File: config.mk
export PLATFORM = asap7
export DESIGN_NAME = z80_block_xfer
export DESIGN_NICKNAME = d
export VERILOG_FILES = /design/src/rtl/z80_block_pkg.sv /design/src/rtl/z80_block_addr_step.sv /design/src/rtl/z80_block_xfer.sv
export SDC_FILE = /design/constraint.sdc
export NUM_CORES = 1
export LEC_CHECK = 0
export BUFFER_PORTS_ARGS = -buffer_cell BUFx2_ASAP7_75t_R
export CORE_ASPECT_RATIO = 0.8
export CORE_MARGIN = 1
export CORE_UTILIZATION = 40
export CORNER = TC
export DETAILED_ROUTE_END_ITERATION = 16
export PLACE_DENSITY_LB_ADDON = 0.15
export SYNTH_ARGS = -nofsm -noshare
export SYNTH_HDL_FRONTEND = slang
export SYNTH_HIERARCHICAL = 1
export SYNTH_MINIMUM_KEEP_SIZE = 0
export SYNTH_SLANG_ARGS = --single-unit
export TNS_END_PERCENT = 10
File: constraint.sdc
# times in ps, capacitances in fF
create_clock -name clk -period 750 [get_ports clk]
set_input_delay 112.5 -clock clk [delete_from_list [all_inputs] [get_ports clk]]
set_output_delay 112.5 -clock clk [all_outputs]
set_load 1 [all_outputs]
File: src/rtl/z80_block_pkg.sv
// Shared definitions for the Z80 block-transfer (LDI/LDD/LDIR/LDDR) engine.
package z80_block_pkg;

    typedef enum logic [2:0] {
        ST_IDLE,
        ST_READ,
        ST_WRITE,
        ST_UPDATE,
        ST_FINISH
    } xfer_state_t;

    // F register bit positions touched by the block-transfer instructions
    localparam int FLAG_N  = 1;
    localparam int FLAG_PV = 2;
    localparam int FLAG_H  = 4;

    localparam logic MODE_INC  = 1'b0;
    localparam logic MODE_DEC  = 1'b1;
    localparam logic MODE_ONCE = 1'b0;
    localparam logic MODE_RPT  = 1'b1;

endpackage

File: src/rtl/z80_block_addr_step.sv
// Modular +/-1 stepper for the HL and DE pointers; wraps silently at either end.
module z80_block_addr_step #(
    parameter int W = 16
) (
    input  logic [W-1:0] value,
    input  logic         dec,
    output logic [W-1:0] result
);

    always_comb begin
        if (dec) result = value - W'(1);
        else     result = value + W'(1);
    end

endmodule

File: src/rtl/z80_block_xfer.sv
// Z80 block-transfer engine: one byte per READ/WRITE/UPDATE pass, optional repeat.
//
// state     | meaning
// ST_IDLE   | waiting for start, inputs latched on start
// ST_READ   | read request at HL until mem_rd_ack
// ST_WRITE  | write captured byte to DE until mem_wr_ack
// ST_UPDATE | step HL/DE/BC, update flags, decide repeat or finish
// ST_FINISH | one-cycle done pulse
module z80_block_xfer
    import z80_block_pkg::*;
#(
    parameter int ADDR_W = 16,
    parameter int CNT_W  = 16
) (
    input  logic              clk,
    input  logic              reset,
    input  logic              start,
    input  logic              mode_dec,
    input  logic              mode_rpt,
    input  logic [ADDR_W-1:0] hl_in,
    input  logic [ADDR_W-1:0] de_in,
    input  logic [CNT_W-1:0]  bc_in,
    input  logic [7:0]        f_in,
    input  logic              irq_pending,
    output logic              mem_rd_req,
    output logic [ADDR_W-1:0] mem_rd_addr,
    input  logic              mem_rd_ack,
    input  logic [7:0]        mem_rd_data,
    output logic              mem_wr_req,
    output logic [ADDR_W-1:0] mem_wr_addr,
    output logic [7:0]        mem_wr_data,
    input  logic              mem_wr_ack,
    output logic              busy,
    output logic              done,
    output logic [ADDR_W-1:0] hl_out,
    output logic [ADDR_W-1:0] de_out,
    output logic [CNT_W-1:0]  bc_out,
    output logic [7:0]        f_out,
    output logic              interrupted
);

    xfer_state_t       state_q, state_d;
    logic [ADDR_W-1:0] hl_q, de_q;
    logic [ADDR_W-1:0] hl_step, de_step;
    logic [CNT_W-1:0]  bc_q, bc_step;
    logic [7:0]        f_q;
    logic [7:0]        data_q;
    logic              dec_q, rpt_q, intr_q;
    logic              bc_nz;
    logic              step_dec;

    assign step_dec = (dec_q == MODE_DEC);
    assign bc_step  = bc_q - CNT_W'(1);
    assign bc_nz    = (bc_step != '0);

    z80_block_addr_step #(.W(ADDR_W)) u_hl_step (
        .value  (hl_q),
        .dec    (step_dec),
        .result (hl_step)
    );

    z80_block_addr_step #(.W(ADDR_W)) u_de_step (
        .value  (de_q),
        .dec    (step_dec),
        .result (de_step)
    );

    always_comb begin
        state_d = state_q;
        case (state_q)
            ST_IDLE:   if (start)      state_d = ST_READ;
            ST_READ:   if (mem_rd_ack) state_d = ST_WRITE;
            ST_WRITE:  if (mem_wr_ack) state_d = ST_UPDATE;
            ST_UPDATE: begin
                if ((rpt_q == MODE_RPT) && bc_nz && !irq_pending) state_d = ST_READ;
                else                                             state_d = ST_FINISH;
            end
            ST_FINISH: state_d = ST_IDLE;
            default:   state_d = ST_IDLE;
        endcase
    end

    always_ff @(posedge clk) begin
        if (reset) begin
            state_q <= ST_IDLE;
            hl_q    <= '0;
            de_q    <= '0;
            bc_q    <= '0;
            f_q     <= '0;
            data_q  <= '0;
            dec_q   <= MODE_INC;
            rpt_q   <= MODE_ONCE;
            intr_q  <= 1'b0;
        end else begin
            state_q <= state_d;
            case (state_q)
                ST_IDLE: begin
                    if (start) begin
                        hl_q   <= hl_in;
                        de_q   <= de_in;
                        bc_q   <= bc_in;
                        f_q    <= f_in;
                        dec_q  <= mode_dec;
                        rpt_q  <= mode_rpt;
                        intr_q <= 1'b0;
                    end
                end
                ST_READ: begin
                    if (mem_rd_ack) data_q <= mem_rd_data;
                end
                ST_UPDATE: begin
                    hl_q        <= hl_step;
                    de_q        <= de_step;
                    bc_q        <= bc_step;
                    f_q[FLAG_H] <= 1'b0;
                    f_q[FLAG_N] <= 1'b0;
                    f_q[FLAG_PV] <= bc_nz;
                    intr_q      <= (rpt_q == MODE_RPT) & bc_nz & irq_pending;
                end
                default: ;
            endcase
        end
    end

    assign mem_rd_req  = (state_q == ST_READ);
    assign mem_wr_req  = (state_q == ST_WRITE);
    assign mem_rd_addr = hl_q;
    assign mem_wr_addr = de_q;
    assign mem_wr_data = data_q;
    assign busy        = (state_q != ST_IDLE);
    assign done        = (state_q == ST_FINISH);
    assign hl_out      = hl_q;
    assign de_out      = de_q;
    assign bc_out      = bc_q;
    assign f_out       = f_q;
    assign interrupted = intr_q;

endmodule

==> flow_metrics.env, run 1 <==
export IMPL_status="finished, final reports clean"
export IMPL_grt_max_degree=68
export IMPL_final_cell_mix="173 x BUFx2, 131 x INVx1, 83 x OA211x2, 70 x DFFHQNx1, 37 x NAND2x1"
export IMPL_place_gp_congestion=0.557
export IMPL_ctsResizeCount=0
export IMPL_yosys_most_used_dff="DFFHQNx1"
export IMPL_area_delta_synth_final_pct=15.3
export IMPL_drc_errors=0
export IMPL_rows=45
export IMPL_crit_chain="INVx2 > FAx1 > INVx1 > OR5x1 > AO21x1 > OA211x2 > XNOR2x1 > OA211x2"
export IMPL_cp_arrival_ps=500
export IMPL_max_freq_mhz=2270
export IMPL_yosysSeqAreaShare=0.263
export IMPL_h_tree_depth=3
export IMPL_synth_nets=761
export IMPL_layout_min_cycle_time_ps=441
export IMPL_critPathRequiredTime_ps=809
export IMPL_pwr_density_cell_nw_per_um2=4620
export IMPL_wl_m3_microns=831
export IMPL_grt_pass1_wl_microns=2900
export IMPL_timing_hold_violations_final=0
export IMPL_synth_cell_types=34
export IMPL_cts_buffers=9
export IMPL_fp_coreArea_sq_um=188
export IMPL_pin_count=173
export IMPL_slew_headroom=0.208
export IMPL_ant_nets=0
export IMPL_synthArstFlopShare=0
export IMPL_post_cts_repair_setup_buffers=0
export IMPL_fp_dieH_microns=14.5
export IMPL_root_buffer="BUFx4"
export IMPL_clk_pin_slew_ps=26
export IMPL_startpoint_type="register"
export IMPL_seqPwrFrac=0.319
export IMPL_fin_nets=862
export IMPL_n_antenna_cell=0
export IMPL_tns_ps=0
export IMPL_initial_core_util=0.412
export IMPL_wl_m4_microns=193
export IMPL_slowest_stage="FAx1"
export IMPL_power_leakage_nw=82.4
export IMPL_fin_skew_ps=4.64
export IMPL_track_usage=0.0864
export IMPL_rsz0062_at_grt="false"
export IMPL_die_w_microns=17.6
export IMPL_cts_tree="built"
export IMPL_worstPathMaxFanout=53
export IMPL_swShare=0.309
export IMPL_syn_area_sq_um=77.7
export IMPL_highest_layer="M5"
export IMPL_port_buffers=172
export IMPL_numClockSinks=70
export IMPL_nFillCells=1038
export IMPL_p_sw_w=0.000128
export IMPL_drtPass1Iterations=4
export IMPL_die_area_sq_um=254
export IMPL_wl_m2_microns=757
export IMPL_p_clk_frac=0.300
export IMPL_avgViaCountPerCell=7.29
export IMPL_cp_common_cell="OA211x2"
export IMPL_worst_pin_slew_ps=253
export IMPL_place_hpwl_microns=1330
export IMPL_crit_type="reg -> reg"
export IMPL_cellInternalPower_w=0.000285
export IMPL_wl_microns=1850
export IMPL_slew_viol_final=0
export IMPL_min_path_type="in -> reg"
export IMPL_syn_inst=687
export IMPL_ys_ff_latch=70
export IMPL_layout_drive_gt1_share=0.487
export IMPL_final_common_cell="BUFx2"
export IMPL_min_period_over_period=0.588
export IMPL_hold_buffers=0
export IMPL_grt_ovfl_total=0
export IMPL_crit_path_end_kind="register"
export IMPL_drtIter0Drc=207
export IMPL_setup_viol=0
export IMPL_ir_drop_v=0.00162
export IMPL_vias=6433
export IMPL_synth_avg_cell_area_sq_um=0.113
export IMPL_slowest_delay_ps=76
export IMPL_wl_per_cell_microns=2.10
export IMPL_ys_warnings_count=34
export IMPL_maxCapViolCount=0
export IMPL_grt_pass1_vias=5904
export IMPL_clock_latency_ps=66
export IMPL_pwr_share_comb=0.381
export IMPL_cts_buffer_depth=2
export IMPL_holdWs_ps=65.8
## final cells by class
| type | count | area, sq um | share of cell area |
|---|---|---|---|
| inverters | 133 | 5.85 | 0.0653 |
| repair buffers | 174 | 12.8 | 0.143 |
| multi-input cells | 400 | 44.9 | 0.502 |
| flip-flops and latches | 70 | 20.4 | 0.228 |
| clock buffers | 14 | 2.74 | 0.0306 |
| well taps | 90 | 2.62 | 0.0293 |
| clock inverters | 2 | 0.219 | 0.00244 |
## cells by family after synthesis
| family | after synthesis | share of synthesized area |
|---|---|---|
| XOR/XNOR | 49 | 0.103 |
| buffers and inverters | 217 | 0.159 |
| AO/OA/AOI/OAI | 182 | 0.257 |
| AND/OR/NAND/NOR | 167 | 0.212 |
| adder cells (fa/ha/maj) | 2 | 0.00526 |
| flip-flops | 70 | 0.263 |
## metal layers
layer	global-route usage	up-vias
M1	-	2511
M4	0.0305	103
M2	0.211	3422
M3	0.156	397
M5	0.0260	0
M7	0	-
M6	0	0
## power groups by stage
| stage | combinational (W) | clock, W | sequential, W |
|---|---|---|---|
| after detailed placement | 0.000157 | 0 | 0.000136 |
| after floorplan | 0.000134 | 0 | 0.000135 |
| after CTS | 0.000158 | 0.000125 | 0.000132 |
| final | 0.000158 | 0.000124 | 0.000132 |
| after global routing | 0.000165 | 0.000129 | 0.000132 |
| after global placement | 0.000157 | 0 | 0.000136 |
## cell usage after synthesis (all sizes together), types with 4 or more instances
library cell    n  area, sq um
AOI21           6        0.700
AND4           20         2.11
XOR2            4        0.642
OR5             6        0.729
OR3            14         1.22
XNOR2          45         7.39
OR2            11        0.962
DFFHQN         70         20.4
BUF            84         6.52
AND2           17         1.49
NOR2           11         1.02
AND3           16         1.40
AND5           19         2.57
OA211          83         9.68
INV           133         5.82
AO21           35         3.06
OR4            14         1.43
AO32           16         1.87
NAND2          37         3.24
OA21           34         3.47
## worst max-delay path, delay by kind of cell (launching register included)
kind	cells	cell delay [ps]
xor+xnor	1	22
fa+ha+maj	1	76
compound gates	3	93
simple gates	1	56
buf+inv	2	107
flops	1	57
## state kept, by name, indices dropped and copies added (netlist names)
name         count
bc_out          16
de_out          16
hl_out          16
f_out            8
mem_wr_data      8
state_q          3
dec_q            1
interrupted      1
rpt_q            1
## worst paths after layout
check,start,endpoint,slack [ps],depth (start not counted)
max,dec_q$_SDFFE_PP0P_,de_out[12]$_SDFFE_PP0P_,309,8
min,reset,state_q[2]$_SDFFE_PP0P_,66,2
max reg2reg,dec_q$_SDFFE_PP0P_,de_out[12]$_SDFFE_PP0P_,309,8
min reg2reg,interrupted$_SDFFE_PP0P_,interrupted$_SDFFE_PP0P_,73,2
## through the flow
stage / total power (W) / setup slack (ps) / cells / utilization / instance area (sq um)
floorplan: 0.000269 / 408 / 687 / - / 77.7
global placement: 0.000293 / 310 / 867 / 0.460 / 86.6
detailed placement: 0.000294 / 307 / 867 / 0.460 / 86.6
CTS: 0.000415 / 320 / 883 / 0.475 / 89.5
global route: 0.000427 / 290 / 883 / 0.475 / 89.5
finish: 0.000413 / 309 / 883 / 0.475 / 89.5
No activity file was read; power rests on OpenSTA's default activity.
==> run 2: changes to the inputs <==
==> constraint.sdc (replaced) <==
# times in ps, capacitances in fF
create_clock -name clk -period 390 [get_ports clk]
set_input_delay 58.5 -clock clk [delete_from_list [all_inputs] [get_ports clk]]
set_output_delay 58.5 -clock clk [all_outputs]
set_load 1 [all_outputs]
==> run 2 against run 1 <==
Against the previous run:
- final cell count up 1.4%
- cell area up 0.42%
- sequential share of layout area down 0.096 points
- flip-flop and latch count unchanged
- critical path type unchanged
- highest routed layer unchanged
==> flow_metrics.env, run 2 (same netlist as run 1, synthesis figures left out) <==
export IMPL_ant_nets=0
export IMPL_drc_errors=0
export IMPL_layout_drive_gt1_share=0.494
export IMPL_cts_tree="built"
export IMPL_root_buffer="BUFx4"
export IMPL_wl_m2_microns=787
export IMPL_clk_pin_slew_ps=25
export IMPL_max_freq_mhz=2900
export IMPL_critPathRequiredTime_ps=449
export IMPL_r2r_end="de_out[12]$_SDFFE_PP0P_"
export IMPL_ff2ff_path_depth=8
export IMPL_cp_arrival_ps=404
export IMPL_setup_viol=0
export IMPL_initial_core_util=0.412
export IMPL_startpoint_type="register"
export IMPL_crit_type="reg -> reg"
export IMPL_maxCapViolCount=0
export IMPL_grt_max_degree=66
export IMPL_cts_buffer_depth=2
export IMPL_wl_microns=1880
export IMPL_worst_r2r_setup_slack_ps=46
export IMPL_die_w_microns=17.6
export IMPL_ctsResizeCount=0
export IMPL_min_path_type="in -> reg"
export IMPL_pre_cts_ws_ps=50.5
export IMPL_die_area_sq_um=254
export IMPL_grt_ovfl_total=0
export IMPL_min_from="reset"
export IMPL_fin_skew_ps=4.27
export IMPL_rows=45
export IMPL_tns_ps=0
export IMPL_clock_latency_ps=65
export IMPL_numClockSinks=70
export IMPL_final_cell_mix="173 x BUFx2, 131 x INVx1, 83 x OA211x2, 70 x DFFHQNx1, 37 x NAND2x1"
export IMPL_track_usage=0.0891
export IMPL_layout_min_cycle_time_ps=344
export IMPL_cts_buffers=9
export IMPL_pwr_density_cell_nw_per_um2=8200
export IMPL_drtIter0Drc=218
export IMPL_grt_pass1_wl_microns=2970
export IMPL_min_period_over_period=0.883
export IMPL_avgViaCountPerCell=7.26
export IMPL_place_hpwl_microns=1380
export IMPL_pin_count=173
export IMPL_r2r_start="de_out[1]$_SDFFE_PP0P_"
export IMPL_vias=6498
export IMPL_nFillCells=1023
export IMPL_wl_m3_microns=821
export IMPL_worstPathMaxFanout=8
export IMPL_power_leakage_nw=83.1
export IMPL_drtPass1Iterations=4
export IMPL_post_cts_repair_setup_buffers=0
export IMPL_crit_path_end_kind="register"
export IMPL_fp_coreArea_sq_um=188
export IMPL_fin_nets=875
export IMPL_hold_end="state_q[2]$_SDFFE_PP0P_"
export IMPL_area_delta_synth_final_pct=15.8
export IMPL_holdPathStages=2
export IMPL_slew_headroom=0.560
export IMPL_fp_dieH_microns=14.5
export IMPL_hold_buffers=0
export IMPL_grt_pass1_vias=6209
export IMPL_n_antenna_cell=0
export IMPL_worst_pin_slew_ps=141
export IMPL_status="finished, final reports clean"
export IMPL_wl_m4_microns=194
export IMPL_slew_viol_final=0
export IMPL_port_buffers=172
export IMPL_ir_drop_v=0.00248
export IMPL_wl_per_cell_microns=2.10
export IMPL_place_gp_congestion=0.559
export IMPL_rsz0062_at_grt="false"
export IMPL_setup_ws_ps=45.7
export IMPL_timing_hold_violations_final=0
export IMPL_h_tree_depth=3
export IMPL_final_common_cell="BUFx2"
==> run 2: cell types whose count changed in the layout (fill, tap and decap cells not counted), sizes merged <==
| cell | delta |
|---|---|
| BUF | +13 |
| INV | -1 |
==> run 2: worst max-delay path by stage <==
stage	start	end	slack, ps
global placement	dec_q$_SDFFE_PP0P_	de_out[6]$_SDFFE_PP0P_	57
finish	de_out[1]$_SDFFE_PP0P_	de_out[12]$_SDFFE_PP0P_	46
floorplan	dec_q$_SDFFE_PP0P_	hl_out[12]$_SDFFE_PP0P_	48
global route	de_out[1]$_SDFFE_PP0P_	de_out[12]$_SDFFE_PP0P_	31
CTS	de_out[1]$_SDFFE_PP0P_	de_out[12]$_SDFFE_PP0P_	46
detailed placement	de_out[1]$_SDFFE_PP0P_	de_out[12]$_SDFFE_PP0P_	51
==> run 2: layout make-up <==
type	count	area, sq um	share of cell area
inverters	133	5.85	0.0650
clock buffers	14	1.95	0.0217
flip-flops and latches	70	20.4	0.227
multi-input cells	400	44.9	0.500
repair buffers	187	14.1	0.157
well taps	90	2.62	0.0292
clock inverters	1	0.0729	0.000811
==> run 2: metal layers <==
layer,vias up,GRT usage,part of all wire
M1,2536,-,-
M2,3428,0.220,0.42
M3,432,0.157,0.44
M4,102,0.0325,0.10
M5,0,0.0288,0.041
M6,0,0,0
M7,-,0,0
==> run 2: per-stage QoR <==
step	cells	power (W)	utilization	hold slack (ps)	instance area, sq um
after global placement	880	0.000567	0.467	75.3	87.9
after detailed placement	880	0.000569	0.467	75.6	87.9
after CTS	895	0.000740	0.477	10.6	89.9
after global routing	895	0.000763	0.477	8.67	89.9
after floorplan	687	0.000518	-	53.2	77.7
final	895	0.000737	0.477	13.5	89.9
==> run 2: worst max-delay path, stage by stage (launching register included) <==
cell      delay, ps
DFFHQNx1         57
INVx1            31
FAx1             49
INVx1            33
OR5x1            55
AO21x1           23
OA211x2          39
XNOR2x1          21
OA211x2          31
==> run 2: report_power, final <==
| part | switching [W] | total (W) | internal (W) |
|---|---|---|---|
| logic | 0.000145 | 0.000308 | 0.000163 |
| clock network | 0.0000796 | 0.000176 | 0.0000964 |
| registers | 0.0000135 | 0.000253 | 0.000240 |
==> run 3: changes to the inputs <==
--- a/config.mk
+++ b/config.mk
@@ -11,7 +11,7 @@
 export CORE_UTILIZATION = 40
 export CORNER = TC
 export DETAILED_ROUTE_END_ITERATION = 16
-export PLACE_DENSITY_LB_ADDON = 0.15
+export PLACE_DENSITY = 0.69
 export SYNTH_ARGS = -nofsm -noshare
 export SYNTH_HDL_FRONTEND = slang
 export SYNTH_HIERARCHICAL = 1
==> run 3 against run 2 <==
Against the previous run:
- sequential share of layout area about the same
- die area unchanged
- clock skew increased by 0.12 ps
- final cell count increased by 0.11%
- register-to-register slack improved by 3 ps
- maximum frequency increased by 0.85%
- hold slack improved by 0.14 ps
- non-clock buffer count unchanged
- global-route usage decreased by 0.51 points
- largest cell class unchanged
- highest routed layer unchanged
==> flow_metrics.env, run 3 (same netlist as run 1, synthesis figures left out) <==
export IMPL_cp_top_family="compound AO/OA/AOI/OAI gates"
export IMPL_nFillCells=1027
export IMPL_grt_pass1_vias=5733
export IMPL_slew_viol_final=0
export IMPL_max_freq_mhz=2930
export IMPL_wl_m4_microns=177
export IMPL_wl_per_cell_microns=2.00
export IMPL_track_usage=0.0840
export IMPL_placed_area_sq_um=87.8
export IMPL_layout_drive_gt1_share=0.495
export IMPL_fin_cells=896
export IMPL_die_w_microns=17.6
export IMPL_status="finished, final reports clean"
export IMPL_fp_coreArea_sq_um=188
export IMPL_ant_nets=0
export IMPL_cts_buffers=9
export IMPL_cts_buffer_depth=2
export IMPL_crit_chain="INVx1 > FAx1 > INVx1 > OR5x1 > AO21x1 > OA211x2 > XNOR2x1 > OA211x2"
export IMPL_grt_pass1_wl_microns=2790
export IMPL_post_place_cells=880
export IMPL_place_hpwl_microns=1320
export IMPL_hold_end="state_q[1]$_SDFFE_PP0P_"
export IMPL_worst_r2r_setup_slack_ps=49
export IMPL_vias=6421
export IMPL_maxCapViolCount=0
export IMPL_rows=45
export IMPL_grt_ovfl_total=0
export IMPL_n_antenna_cell=0
export IMPL_pin_count=173
export IMPL_slew_headroom=0.616
export IMPL_pwr_density_cell_nw_per_um2=8230
export IMPL_startpoint_type="register"
export IMPL_tns_ps=0
export IMPL_min_from="reset"
export IMPL_ctsResizeCount=0
export IMPL_hold_buffers=0
export IMPL_final_area_sq_um=90.0
export IMPL_clk_pin_slew_ps=26
export IMPL_slowest_stage="DFFHQNx1"
export IMPL_r2r_start="hl_out[1]$_SDFFE_PP0P_"
export IMPL_fin_nets=875
export IMPL_area_delta_synth_final_pct=15.9
export IMPL_critPathRequiredTime_ps=449
export IMPL_fp_dieH_microns=14.5
export IMPL_avgViaCountPerCell=7.17
export IMPL_crit_path_end_kind="register"
export IMPL_final_common_cell="BUFx2"
export IMPL_wl_m2_microns=773
export IMPL_fin_skew_ps=4.40
export IMPL_min_path_type="in -> reg"
export IMPL_port_buffers=172
export IMPL_timing_hold_violations_final=0
export IMPL_cp_arrival_ps=400
export IMPL_h_tree_depth=3
export IMPL_drtIter0Drc=194
export IMPL_layout_min_cycle_time_ps=341
export IMPL_clock_latency_ps=65
export IMPL_r2r_end="hl_out[12]$_SDFFE_PP0P_"
export IMPL_wl_microns=1790
export IMPL_setup_viol=0
export IMPL_die_area_sq_um=254
export IMPL_worstPathMaxFanout=8
export IMPL_grt_max_degree=68
export IMPL_wl_m3_microns=754
export IMPL_ff2ff_path_depth=8
export IMPL_place_gp_congestion=0.572
export IMPL_root_buffer="BUFx4"
export IMPL_critPathBufInv=2
export IMPL_final_cell_mix="172 x BUFx2, 131 x INVx1, 83 x OA211x2, 70 x DFFHQNx1, 37 x NAND2x1"
export IMPL_ir_drop_v=0.00284
export IMPL_min_period_over_period=0.875
export IMPL_holdPathStages=2
export IMPL_power_leakage_nw=83.2
export IMPL_cts_tree="built"
export IMPL_drtPass1Iterations=4
export IMPL_crit_type="reg -> reg"
export IMPL_worst_pin_slew_ps=123
export IMPL_rsz0062_at_grt="false"
export IMPL_drc_errors=0
export IMPL_slowest_delay_ps=57
export IMPL_initial_core_util=0.412
export IMPL_numClockSinks=70
export IMPL_post_cts_repair_setup_buffers=0
## run 3: changes by cell type in the layout (fill, tap and decap cells not counted)
cell	delta
BUFx2	-1
INVx5	+2
BUFx6f	-1
BUFx4f	-1
INVx6	+1
BUFx3	+1
## run 3: per-stage QoR
| stage | power, W | worst slack (ps) | hold WS [ps] | utilization |
|---|---|---|---|---|
| finish | 0.000740 | 48.6 | 13.7 | 0.478 |
| detailed placement | 0.000567 | 52.4 | 75.0 | 0.466 |
| global placement | 0.000567 | 58.1 | 74.6 | 0.466 |
| floorplan | 0.000518 | 47.9 | 53.2 | - |
| CTS | 0.000745 | 48.5 | 9.55 | 0.478 |
| global route | 0.000768 | 35.1 | 10.5 | 0.478 |
## run 3: how the worst max path moves through the flow
stage                                start                 endpoint  slack (ps)  cells past startpoint
global route        de_out[1]$_SDFFE_PP0P_  de_out[12]$_SDFFE_PP0P_          35                      8
global placement    de_out[1]$_SDFFE_PP0P_  de_out[12]$_SDFFE_PP0P_          58                      8
finish              hl_out[1]$_SDFFE_PP0P_  hl_out[12]$_SDFFE_PP0P_          49                      8
CTS                 de_out[1]$_SDFFE_PP0P_  de_out[12]$_SDFFE_PP0P_          48                      8
floorplan               dec_q$_SDFFE_PP0P_  hl_out[12]$_SDFFE_PP0P_          48                      8
detailed placement  de_out[1]$_SDFFE_PP0P_  de_out[12]$_SDFFE_PP0P_          52                      8
## run 3: cell type report
cell class | count | area, sq um | area share
multi-input combinational | 400 | 44.9 | 0.499
sequential | 70 | 20.4 | 0.227
timing repair buffer | 187 | 14.0 | 0.156
inverter | 133 | 5.85 | 0.0650
tap | 90 | 2.62 | 0.0292
clock buffer | 12 | 1.76 | 0.0196
clock inverter | 4 | 0.394 | 0.00438
## run 3: report_power, final
| group | internal, W | total (W) | switching, W | leakage, nW |
|---|---|---|---|---|
| combinational | 0.000163 | 0.000305 | 0.000142 | 64.6 |
| clock | 0.0000944 | 0.000182 | 0.0000876 | 2.89 |
| sequential | 0.000240 | 0.000253 | 0.0000135 | 15.7 |
| total | 0.000497 | 0.000740 | 0.000244 | 83.2 |
## run 3: worst reg2reg max path, delay by kind of cell (launching register included)
kind                       cells  stage delay, ps
AOI/OAI and AO/OA              3              92
adders and majority gates      1              47
xor gates and xnor gates       1              21
DFF                            1              57
buffers and inverters          2              63
and+or+nand+nor                1              56
## run 3: layer usage
metal	share of wire	track usage
M5	0.048	0.0296
M7	0	0
M6	0	0
M4	0.099	0.0308
M2	0.43	0.214
M3	0.42	0.141
